### src/rtl/climb_pkg.sv
// Shared types and defaults for the climbing-game scroll controller.
// Latency: n/a (types and functions only); no backpressure.
package climb_pkg;

  typedef enum logic [1:0] {
    FREEFALL = 2'd0,
    ANCHORED = 2'd1,
    EDIT     = 2'd2
  } state_t;

  localparam int TOP_LIMIT_DEF = -2000;
  localparam int CENTER_X_DEF  = 512;
  localparam int CENTER_Y_DEF  = 384;

  // Clip a wide signed result into the range of a w-bit signed value.
  function automatic int saturate(input int v, input int w);
    int hi;
    int lo;
    hi = (1 << (w - 1)) - 1;
    lo = -(1 << (w - 1));
    if (v > hi) return hi;
    if (v < lo) return lo;
    return v;
  endfunction

endpackage

### src/rtl/hand_select.sv
// Combinational lowest-index picker over a request vector.
// Latency: 0 clocks; no backpressure.
module hand_select #(
  parameter int N  = 2,
  parameter int AW = 1
) (
  input  logic [N-1:0]  req,
  output logic          valid,
  output logic [AW-1:0] idx
);

  always_comb begin
    valid = 1'b0;
    idx   = '0;
    for (int i = N - 1; i >= 0; i--) begin
      if (req[i]) begin
        valid = 1'b1;
        idx   = AW'(i);
      end
    end
  end

endmodule

### src/rtl/climb_scroll_ctrl.sv
// Per-frame screen-origin controller: anchored drag, gravity free-fall and edit-mode pan.
// Latency: 1 clock from the sampled vsync rise to new outputs; no backpressure (one update per frame).
module climb_scroll_ctrl
  import climb_pkg::*;
#(
  parameter int NUM_HANDS  = 2,
  parameter int HX_W       = 11,
  parameter int HY_W       = 10,
  parameter int SX_W       = 12,
  parameter int SY_W       = 13,
  parameter int TOP_LIMIT  = TOP_LIMIT_DEF,
  parameter int GRAV_DIV   = 2,
  parameter int MAX_FALL   = 24,
  parameter int EDIT_SHIFT = 1,
  parameter int CENTER_X   = CENTER_X_DEF,
  parameter int CENTER_Y   = CENTER_Y_DEF,
  localparam int AW        = (NUM_HANDS > 1) ? $clog2(NUM_HANDS) : 1
) (
  input  logic                        clock_65mhz,
  input  logic                        reset,
  input  logic                        vsync,
  input  logic                        mode_edit,
  input  logic [NUM_HANDS*HX_W-1:0]   hand_x,
  input  logic [NUM_HANDS*HY_W-1:0]   hand_y,
  input  logic [NUM_HANDS-1:0]        hand_grab,
  output logic signed [SX_W-1:0]      screen_x,
  output logic signed [SY_W-1:0]      screen_y,
  output logic [AW-1:0]               anchor_idx,
  output logic                        anchor_valid,
  output logic                        falling,
  output logic                        update_strobe
);

  localparam int CW = (GRAV_DIV > 1) ? $clog2(GRAV_DIV) : 1;

  logic                   vsync_d;
  logic                   tick;
  logic [NUM_HANDS-1:0]   grab_prev;
  logic [NUM_HANDS-1:0]   pulse;
  state_t                 state;
  state_t                 state_n;
  logic                   pulse_vld;
  logic                   held_vld;
  logic [AW-1:0]          pulse_idx;
  logic [AW-1:0]          held_idx;
  logic [AW-1:0]          aidx_n;
  logic                   capture;
  logic signed [SX_W-1:0] last_x;
  logic signed [SY_W-1:0] last_y;
  logic signed [SX_W:0]   vx;
  logic signed [SX_W:0]   vx_n;
  logic signed [SY_W:0]   vy;
  logic signed [SY_W:0]   vy_n;
  logic [CW-1:0]          grav_cnt;
  logic [CW-1:0]          cnt_n;
  logic [HX_W-1:0]        hold_hx;
  logic [HY_W-1:0]        hold_hy;
  logic signed [SX_W-1:0] hold_sx;
  logic signed [SY_W-1:0] hold_sy;
  logic [HX_W-1:0]        hxa [NUM_HANDS];
  logic [HY_W-1:0]        hya [NUM_HANDS];
  int                     nx;
  int                     ny;

  assign tick  = vsync & ~vsync_d;
  assign pulse = hand_grab & ~grab_prev;

  always_comb begin
    for (int i = 0; i < NUM_HANDS; i++) begin
      hxa[i] = hand_x[i*HX_W +: HX_W];
      hya[i] = hand_y[i*HY_W +: HY_W];
    end
  end

  hand_select #(.N(NUM_HANDS), .AW(AW)) u_pulse_sel (
    .req   (pulse),
    .valid (pulse_vld),
    .idx   (pulse_idx)
  );

  hand_select #(.N(NUM_HANDS), .AW(AW)) u_held_sel (
    .req   (hand_grab),
    .valid (held_vld),
    .idx   (held_idx)
  );

  always_comb begin
    state_n = state;
    aidx_n  = anchor_idx;
    vx_n    = vx;
    vy_n    = vy;
    cnt_n   = grav_cnt;
    capture = 1'b0;
    nx      = int'(screen_x);
    ny      = int'(screen_y);

    if (mode_edit) begin
      state_n = EDIT;
      vx_n    = '0;
      vy_n    = '0;
    end else if (pulse_vld) begin
      state_n = ANCHORED;
      aidx_n  = pulse_idx;
      capture = 1'b1;
    end else if (state == ANCHORED && !hand_grab[anchor_idx] && held_vld) begin
      aidx_n  = held_idx;
      capture = 1'b1;
    end else if (!held_vld) begin
      state_n = FREEFALL;
      // Entering free-fall carries the last frame's motion as momentum.
      if (state != FREEFALL) begin
        vx_n  = (SX_W+1)'(int'(screen_x) - int'(last_x));
        vy_n  = (SY_W+1)'(int'(screen_y) - int'(last_y));
        cnt_n = '0;
      end
    end

    case (state_n)
      ANCHORED: begin
        if (!capture) begin
          nx = int'(hold_sx) - (int'(hxa[aidx_n]) - int'(hold_hx));
          ny = int'(hold_sy) - (int'(hya[aidx_n]) - int'(hold_hy));
        end
      end
      FREEFALL: begin
        nx = int'(screen_x) + int'(vx_n);
        ny = int'(screen_y) + int'(vy_n);
        if (int'(cnt_n) == GRAV_DIV - 1) begin
          cnt_n = '0;
          vy_n  = (int'(vy_n) >= MAX_FALL) ? (SY_W+1)'(MAX_FALL) : (SY_W+1)'(int'(vy_n) + 1);
        end else begin
          cnt_n = cnt_n + CW'(1);
        end
      end
      EDIT: begin
        nx = int'(screen_x) + ((int'(hxa[0]) - int'(screen_x) - CENTER_X) >>> EDIT_SHIFT);
        ny = int'(screen_y) + ((int'(hya[0]) - int'(screen_y) - CENTER_Y) >>> EDIT_SHIFT);
      end
      default: ;
    endcase

    nx = saturate(nx, SX_W);
    ny = saturate(ny, SY_W);
    if (ny > 0) begin
      ny   = 0;
      vy_n = '0;
    end
    if (ny < TOP_LIMIT) begin
      ny   = TOP_LIMIT;
      vy_n = '0;
    end
  end

  always_ff @(posedge clock_65mhz or posedge reset) begin
    if (reset) begin
      vsync_d       <= 1'b0;
      update_strobe <= 1'b0;
      grab_prev     <= '0;
      state         <= FREEFALL;
      anchor_idx    <= '0;
      anchor_valid  <= 1'b0;
      falling       <= 1'b0;
      vx            <= '0;
      vy            <= '0;
      grav_cnt      <= '0;
      last_x        <= '0;
      last_y        <= '0;
      screen_x      <= '0;
      screen_y      <= '0;
      hold_hx       <= '0;
      hold_hy       <= '0;
      hold_sx       <= '0;
      hold_sy       <= '0;
    end else begin
      vsync_d       <= vsync;
      update_strobe <= tick;
      if (tick) begin
        grab_prev    <= hand_grab;
        state        <= state_n;
        anchor_idx   <= aidx_n;
        anchor_valid <= (state_n == ANCHORED);
        falling      <= (state_n == FREEFALL);
        vx           <= vx_n;
        vy           <= vy_n;
        grav_cnt     <= cnt_n;
        last_x       <= screen_x;
        last_y       <= screen_y;
        screen_x     <= SX_W'(nx);
        screen_y     <= SY_W'(ny);
        if (capture) begin
          hold_hx <= hxa[aidx_n];
          hold_hy <= hya[aidx_n];
          hold_sx <= screen_x;
          hold_sy <= screen_y;
        end
      end
    end
  end

endmodule

### config.mk
export PLATFORM = ihp-sg13g2
export DESIGN_NAME = climb_scroll_ctrl
export DESIGN_NICKNAME = d
export VERILOG_FILES = /design/src/rtl/climb_pkg.sv /design/src/rtl/hand_select.sv /design/src/rtl/climb_scroll_ctrl.sv
export SDC_FILE = /design/constraint.sdc
export NUM_CORES = 1
export LEC_CHECK = 0
export ABC_AREA = 1
export ABC_CLOCK_PERIOD_IN_PS = 4900
export BUFFER_PORTS_ARGS = -buffer_cell sg13g2_buf_1
export CORE_AREA = 17 17 252 255
export CTS_BUF_LIST = sg13g2_buf_4 sg13g2_buf_8
export DETAILED_ROUTE_END_ITERATION = 8
export DIE_AREA = 0 0 269 272
export PLACE_DENSITY = 0.56
export RECOVER_POWER = 50
export SLEW_MARGIN = 0
export SYNTH_ARGS = -nofsm -noshare
export SYNTH_HDL_FRONTEND = slang
export SYNTH_SLANG_ARGS = --single-unit
### constraint.sdc
create_clock -name clock_65mhz -period 4.9 [get_ports clock_65mhz]
set_clock_uncertainty 0.05 [all_clocks]
set_input_delay 0.98 -clock clock_65mhz [delete_from_list [all_inputs] [get_ports clock_65mhz]]
set_output_delay 0.98 -clock clock_65mhz [all_outputs]
set_load 0.01 [all_outputs]
==> metrics.txt, run 1 <==
outcome finished, violations left; failing checks max-fanout violations; final hold viol count 0; final setup violation count 0; Crit Path Category in -> reg; pins over their fanout limit 1; core footprint 55,010 um^2; CP max stage cell buf_1; Max VDD drop 8012 uV; post-route setup slack 0.4218 ns; Reg2Reg Depth 39; post-synthesis xor/xnor area fraction 7.591%; Syn Nets 1,889; Clock Tree Buf Depth 3; initial antenna violation count 0; TritonCTS Buffers 49; CP Capture Type flop; CTS clk-pin slew, worst paths 0.03 ns; Distinct cells, synth 37; largest family of logic cells by synthesized area simple AND/OR/NAND/NOR gates; YS warnings 1; CTS tree built; vias in the first global route 11,790; drt initial violations 589; synth-to-layout area growth 6.143%; Reg area 6369 um^2; Clock Sinks 130; hold crit path type reg -> reg; WHS 0.2391 ns; post-route DRC violation count 0; Static Leakage 2069 nW; reg-to-reg slack, setup 1.04 ns; crit path launch type primary input; DR vias 11,860; Synth Cell Area 21,800 um^2; post-synthesis mux area share 0.1665%; max-slew violations 0; row count 62; ratio of final minimum period to clock period 91.39%; first-pass GRT wire length 76.08 mm; GPL Wtd Cong 0.4852; clk root buf buf_8; Layout fillers 3,629; crit path DAT 4.60 ns; worst slack at placement 0.1481 ns; r2r startpoint anchor_idx; dpl hpwl 39.38 mm; WHS Path Cells 2; most frequent CP cell nand2_2; share of layout cells above drive strength 1 10.07%; Hold Path End anchor_valid; total grt overflow 0; HP Start anchor_valid; Top-Level Pins 77; largest net degree at the start of global routing 17; RSZ-0062 raised after global routing no; Total Power Consumption 0.006766 W; Starting Density 39.63%; Critical Path RT 5.02 ns; Die ar. 73,170 um^2; min Tclk post-route 4.478 ns; Pwr Density 292.4 nW/um^2; main area contributors after synthesis dfrbpq_1 29%, nand2_1 12%, a21oi_1 7.0%; H-tree Lvls 5; Least-Margin Pin Slew 0.4310 ns; top cell type's share of synthesized area 29.22%; die width 269 um; # Max-Cap Violations 0; area of the multi-input gates 13,020 um^2; TNS Setup 0 ns; Synth Instances 1,841; Antenna Nets Post-Route 0; Synth Register Bits 130; Mean Syn Cell Area 11.84 um^2; Compound-Gate Fraction of Synth Area 16.26%; worst rel slew slack 82.81%; post-synthesis simple-gate area fraction 35.72%; Post-CTS Hold Fix Bufs 0; Well Taps 0; Post-Route Utilization 42.06%; Clock Latency Late Sink 0.31 ns; Die Span Y 272 um; reg2reg end vy[3]; nets@finish 2,035; cts repair resizes 0; Critical Path Max Stage Delay 0.20 ns; # diodes 0; aggregate global-route resource usage 8.812%; ys flop type dfrbpq_1; Critical Path Fanout Max 8; wirelength, routed 48.69 mm; Setup Buffers After CTS 0; port bufs 76; vias per cell 5.967; WL/cell 24.50 um; area leader, netlist dfrbpq_1; DR pass1 iterations 5; register area share after synthesis 29.22%; fmax 223.3 MHz
[state kept, by name (all words and copies together), names as in the netlist]
register	cells
vy	14
vx	13
hold_sx	12
hold_sy	12
last_x	12
last_y	12
screen_x	12
screen_y	12
hold_hx	11
hold_hy	10
grab_prev	2
state	2
anchor_idx	1
anchor_valid	1
falling	1
grav_cnt	1
update_strobe	1
vsync_d	1
[critical path: cells and delay by family]
kind | cells | cell delay [ns]
simple gates | 28 | 2.51
buf+inv | 6 | 0.72
compound gates | 4 | 0.38
[worst max path at each step]
| stage | from | end | slack [ns] | cells after the start |
|---|---|---|---|---|
| floorplan | hand_grab[1] | screen_y[9] | 1.07 | 41 |
| global placement | hand_grab[1] | vy[12] | 0.30 | 38 |
| detailed placement | hand_grab[0] | screen_y[1] | 0.15 | 38 |
| CTS | hand_grab[0] | vy[3] | 0.47 | 38 |
| global route | hand_grab[0] | vy[7] | 0.05 | 39 |
| finish | hand_grab[0] | vy[3] | 0.42 | 38 |
[cells by family after synthesis]
group / count (synthesis)
flops: 130
mux: 2
xor+xnor: 114
simple gates: 935
buf+inv: 290
compound gates: 370
[routing by layer]
layer / up-vias / global-route usage [%] / part of all wire [%] / wire length (um)
Metal5: - / 0 / 0.15 / 71
Metal2: 5340 / 22.55 / 55 / 26690
Metal1: 6277 / - / - / -
Metal4: 4 / 0.4090 / 3.7 / 1779
Metal3: 236 / 13.34 / 41 / 20150
[placed cells by master (no fill, tap or decap), types with 6 or more instances in the layout]
cell type	instances
buf_8	49
buf_1	196
dfrbpq_1	130
nand2_1	359
and2_1	15
a21oi_1	168
xor2_1	38
a21o_1	31
a22oi_1	6
nand3b_1	11
nand3_1	114
nor2b_1	35
a21oi_2	7
nor2_2	19
inv_1	165
o21ai_1	153
nand4_1	14
inv_4	8
nand2_2	94
nand2b_1	52
xnor2_1	76
inv_2	11
nor3_1	16
nor2_1	194
[synth_stat cells, types with 15 or more instances]
library cell and n:
dfrbpq_1 130, nand2_1 359, nor3_1 16, buf_1 55
nand3_1 114, nand2b_1 52, xor2_1 38, nand2_2 94
xnor2_1 76, o21ai_1 153, a21o_1 31, a21oi_1 168
buf_2 15, nor2_2 19, inv_1 163, and2_1 15
buf_8 20, nor2b_1 35, nor2_1 194
[metrics by stage]
step,instance area [um^2],instances
after detailed placement,21970,1936
final,23140,1987
after floorplan,21800,1841
after global routing,23140,1987
after CTS,23140,1987
after global placement,21970,1936
[cell type report]
cell class / count / share of cell area, %
Multi-Input combinational cell: 1421 / 56.28
Sequential cell: 130 / 27.53
Timing Repair Buffer: 201 / 6.368
Clock buffer: 49 / 4.995
Inverter: 184 / 4.784
Clock inverter: 2 / 0.04705
[where the power goes]
part,internal (W),switching [W]
Clock,0.000732,0.000391
Sequential,0.00189,0.000211
Combinational,0.00136,0.00218
No activity file was read; power rests on OpenSTA's default activity.
==> run 2: changes to the inputs <==
--- a/config.mk
+++ b/config.mk
@@ -8,10 +8,11 @@
 export ABC_AREA = 1
 export ABC_CLOCK_PERIOD_IN_PS = 4900
 export BUFFER_PORTS_ARGS = -buffer_cell sg13g2_buf_1
-export CORE_AREA = 17 17 252 255
+export CAP_MARGIN = 20
+export CORE_AREA = 17 17 320 202
 export CTS_BUF_LIST = sg13g2_buf_4 sg13g2_buf_8
 export DETAILED_ROUTE_END_ITERATION = 8
-export DIE_AREA = 0 0 269 272
+export DIE_AREA = 0 0 337 219
 export PLACE_DENSITY = 0.56
 export RECOVER_POWER = 50
 export SLEW_MARGIN = 0
==> metrics.txt, run 2 (synthesis results as in run 1) <==
outcome finished, violations left; failing checks max-fanout violations; CP top delay family simple AND/OR/NAND/NOR gates; Die Span Y 219 um; initial antenna violation count 0; max reg flops 14; Least-Margin Pin Slew 0.6709 ns; fin area 23,270 um^2; Starting Density 39.73%; commonest non-fill, non-tap cell in the layout nand2_1; final setup violation count 0; post-route setup slack 0.5171 ns; worst rel slew slack 73.24%; GPL Wtd Cong 0.4896; DR pass1 iterations 4; H-tree Lvls 5; WL/cell 26.25 um; largest net degree at the start of global routing 17; core footprint 54,870 um^2; wirelength, routed 52.47 mm; die width 337 um; WL Metal4 582 um; Layout fillers 3,608; most frequent cells in the layout 360 x nand2_1, 201 x buf_1, 194 x nor2_1; Well Taps 0; Post-Route Utilization 42.41%; Clock Latency Late Sink 0.31 ns; min Tclk post-route 4.383 ns; crit path launch type primary input; Clock Sinks 130; reg-to-reg slack, setup 0.98 ns; Antenna Nets Post-Route 0; top flop regs vy x14, vx x13; CTS tree built; TNS Setup 0 ns; Top-Level Pins 77; CP Capture Type flop; port bufs 76; final hold viol count 0; vias in the first global route 12,320; vias per cell 5.857; Crit Path Category in -> reg; WHS 0.2406 ns; nets@finish 2,047; Clock Tree Buf Depth 3; Pwr Density 294.8 nW/um^2; Largest Register vy; dpl hpwl 43.06 mm; reg2reg end screen_y[1]; Hold Path End vy[2]; CP max stage cell buf_1; area of the multi-input gates 13,020 um^2; ratio of final minimum period to clock period 89.45%; max-slew violations 0; DR vias 11,710; Critical Path Fanout Max 8; worst slack at placement 0.01377 ns; post-route DRC violation count 0; Post-CTS Hold Fix Bufs 0; Max VDD drop 8259 uV; Area after DPL 22,030 um^2; r2r startpoint screen_y[1]; TritonCTS Buffers 49; Critical Path Max Stage Delay 0.28 ns; Metal2 wire length 22.14 mm; crit path DAT 4.51 ns; Reg area 6369 um^2; Critical Path RT 5.03 ns; drt initial violations 397; RSZ-0062 raised after global routing no; # diodes 0; CTS clk-pin slew, worst paths 0.03 ns; HP Start vy[2]; fmax 228.2 MHz; synth-to-layout area growth 6.751%; total grt overflow 0; CP bufs+invs 5; WL Metal3 29.65 mm; hold crit path type reg -> reg; share of layout cells above drive strength 1 10.31%; # Max-Cap Violations 0; pins over their fanout limit 1; aggregate global-route resource usage 9.345%; first-pass GRT wire length 80.52 mm; Static Leakage 2057 nW; WHS Path Cells 2; most frequent CP cell nand3_1; Die ar. 73,800 um^2; clk root buf buf_8; Reg2Reg Depth 36; row count 48
run 2: power breakdown:
group          internal (W)  switching, W  total, W
clock              0.000732      0.000383   0.00112
combinational       0.00138       0.00226   0.00364
sequential          0.00189      0.000214   0.00210
total               0.00400       0.00286   0.00686
run 2: layout make-up:
type,count,area share [%]
Multi-Input combinational cell,1421,55.95
Sequential cell,130,27.37
Timing Repair Buffer,213,6.916
Clock buffer,49,4.967
Inverter,184,4.756
Clock inverter,2,0.04678
run 2: what timing repair did:
item	CTS	global route
resized for setup	0	0
setup buffers	0	5
setup endpoints to repair	0	22
run 2: worst max-delay path by stage:
stage / start / to / slack (ns) / cells past startpoint
floorplan: hand_grab[1] / screen_y[9] / 1.07 / 41
global placement: hand_grab[1] / vy[1] / 0.10 / 40
CTS: hand_grab[0] / vy[3] / 0.35 / 40
global route: hand_grab[0] / screen_y[6] / 0.06 / 42
finish: hand_grab[0] / screen_y[1] / 0.52 / 35
detailed placement: hand_grab[0] / vy[4] / 0.01 / 40
run 2: worst min-delay path, stage by stage (launching register included):
cell,delay [ns]
dfrbpq_1,0.17
nand2_1,0.04
nand2_1,0.04
run 2: routing by layer:
metal / share of wire [%] / vias up / track usage, %
Metal1: - / 6288 / -
Metal2: 42 / 5298 / 17.19
Metal3: 57 / 115 / 19.74
Metal4: 1.1 / 7 / 0.05167
Metal5: 0.17 / - / 0
run 2: stage by stage:
step | cells | total power [W]
4_1_cts | 1994 | 0.006832
3_5_place_dp | 1943 | 0.005695
3_3_place_gp | 1943 | 0.005643
6_report | 1999 | 0.006859
2_1_floorplan | 1841 | 0.005041
5_1_grt | 1999 | 0.007397
==> run 3: changes to the inputs <==
--- a/config.mk
+++ b/config.mk
@@ -6,15 +6,15 @@
 export NUM_CORES = 1
 export LEC_CHECK = 0
 export ABC_AREA = 1
-export ABC_CLOCK_PERIOD_IN_PS = 4900
+export ABC_CLOCK_PERIOD_IN_PS = 3800
 export BUFFER_PORTS_ARGS = -buffer_cell sg13g2_buf_1
 export CAP_MARGIN = 20
 export CORE_AREA = 17 17 320 202
 export CTS_BUF_LIST = sg13g2_buf_4 sg13g2_buf_8
 export DETAILED_ROUTE_END_ITERATION = 8
 export DIE_AREA = 0 0 337 219
-export PLACE_DENSITY = 0.56
-export RECOVER_POWER = 50
+export PLACE_DENSITY = 0.58
+export RECOVER_POWER = 25
 export SLEW_MARGIN = 0
 export SYNTH_ARGS = -nofsm -noshare
 export SYNTH_HDL_FRONTEND = slang
==> constraint.sdc (replaced) <==
create_clock -name clock_65mhz -period 3.8 [get_ports clock_65mhz]
set_clock_uncertainty 0.05 [all_clocks]
set_input_delay 0.76 -clock clock_65mhz [delete_from_list [all_inputs] [get_ports clock_65mhz]]
set_output_delay 0.76 -clock clock_65mhz [all_outputs]
set_load 0.01 [all_outputs]
==> metrics.txt, run 3 (synthesis results as in run 1) <==
min Tclk post-route 3.903 ns; Crit Path Category in -> reg; largest net degree at the start of global routing 17; most frequent CP cell nand2_2; Well Taps 0; top flop regs vy x14, vx x13; Post-Route Utilization 46.85%; Critical Path Fanout Max 8; Antenna Nets Post-Route 0; max reg flops 14; WHS Path Cells 2; Sw Ratio 41.42%; failing checks max-fanout violations, negative setup slack; CP Capture Type flop; row count 48; Max VDD drop 10,340 uV; CP max stage cell o21ai_1; first-pass GRT wire length 84.52 mm; Reg2Reg Depth 35; Total Power Consumption 0.009819 W; die width 337 um; nets@finish 2,319; Die ar. 73,800 um^2; vias in the first global route 13,170; clk root buf buf_8; initial antenna violation count 0; Top-Level Pins 77; final hold viol count 0; commonest non-fill, non-tap cell in the layout buf_1; share of layout cells above drive strength 1 12.07%; pins over their fanout limit 1; hold crit path type reg -> reg; Clock Tree Buf Depth 3; Critical Path RT 3.91 ns; H-tree Lvls 5; Static Leakage 1934 nW; core footprint 54,870 um^2; CTS tree built; DR vias 12,890; post-route setup slack -0.1026 ns; max-slew violations 0; post-route DRC violation count 0; Clock Sinks 130; Sw Pwr 0.004067 W; # diodes 0; Die Span Y 219 um; Starting Density 39.73%; synth-to-layout area growth 17.92%; WL/cell 24.42 um; CTS clk-pin slew, worst paths 0.02 ns; # placed instances 2,196; WL Metal3 29.52 mm; fmax 256.2 MHz; worst rel slew slack 77.90%; port bufs 76; dpl hpwl 44.65 mm; aggregate global-route resource usage 9.737%; drt initial violations 559; Metal2 wire length 24.67 mm; wirelength, routed 55.46 mm; # Max-Cap Violations 0; crit path launch type primary input; Post-CTS Hold Fix Bufs 0; Combinational Power Share 57.7%; Sequential Power Share 27.5%; Cell Count, Final, Fillers Out 2,271; Largest Register vy; final setup violation count 34; Critical Path Max Stage Delay 0.18 ns; GPL Wtd Cong 0.4950; most frequent cells in the layout 440 x buf_1, 336 x nand2_1, 191 x nor2_1; Cell Int Power 0.005750 W; WL Metal4 1.271 mm; crit path DAT 4.02 ns; TritonCTS Buffers 49; total grt overflow 0; vias per cell 5.676; ratio of final minimum period to clock period 102.7%; outcome finished, violations left; RSZ-0062 raised after global routing yes; DR pass1 iterations 4; Least-Margin Pin Slew 0.5541 ns; Clock Latency Late Sink 0.32 ns; Pwr Density 382.0 nW/um^2; Clk pwr share 14.8%
==> run 3: cell types whose count changed in the layout (fill, tap and decap cells not counted) <==
cell | before | now
buf_1 | 201 | 440
nand2_1 | 360 | 336
nand2_2 | 93 | 117
buf_2 | 10 | 25
buf_8 | 49 | 60
a21oi_1 | 168 | 160
a21oi_2 | 7 | 15
buf_4 | 1 | 6
nor2_1 | 194 | 191
nor2_2 | 19 | 22
buf_16 | 1 | 3
==> run 3: repair_timing <==
item,in CTS,in global routing
setup endpoints to repair,18,37
gates resized for setup,8,56
endpoints found under the hold margin,0,0
setup buffers,3,22
pin swaps,11,56
==> run 3: layout make-up <==
| type | instances | area (um^2) |
|---|---|---|
| Sequential cell | 130 | 6369 |
| Clock inverter | 2 | 10.89 |
| Multi-Input combinational cell | 1421 | 13160 |
| Fill cell | 3496 | 29160 |
| Clock buffer | 49 | 1156 |
| Timing Repair Buffer | 485 | 3903 |
| Inverter | 184 | 1107 |
==> run 3: per-layer routing <==
metal	up-vias	global-route usage [%]	part of all wire, %
Metal1	6832	-	-
Metal2	5821	19.02	44
Metal3	237	19.67	53
Metal4	0	0.08037	2.3
Metal5	-	0	0
==> run 3: power by group through the flow <==
stage                     Combinational, W  Sequential [W]  Clock [W]
after global placement             0.00519         0.00271          0
after floorplan                    0.00389         0.00261          0
final                              0.00567         0.00270    0.00145
after global routing               0.00628         0.00275    0.00153
after detailed placement           0.00531         0.00272          0
after CTS                          0.00538         0.00270    0.00145
==> run 3: metrics by stage <==
stage               hold WS, ns  cell area [um^2]  setup WS, ns  setup TNS, ns
finish                   0.2400             25700       -0.1026         -1.416
global route             0.2621             25700       -0.2922         -8.866
CTS                      0.2425             25240      0.003370              0
detailed placement       0.2335             24020       -0.4011         -12.27
global placement         0.2308             24020       -0.3478         -9.714
floorplan                0.2166             21800        0.1890              0
==> run 3: critical path: cells and delay by family <==
kind                   cells  cell delay [ns]
buffers and inverters      7             0.59
AO/OA/AOI/OAI              4             0.45
AND/OR/NAND/NOR           28             2.22
==> run 3: final timing paths <==
kind,start,endpoint,slack (ns)
max,hand_grab[0],screen_y[6],-0.10
min reg2reg,vy[1],vy[1],0.24
min,vy[1],vy[1],0.24
min in group asynchronous,reset,vx[12],0.90
max reg2reg,screen_y[1],screen_y[6],0.16
max in group asynchronous,reset,hold_sy[10],1.95
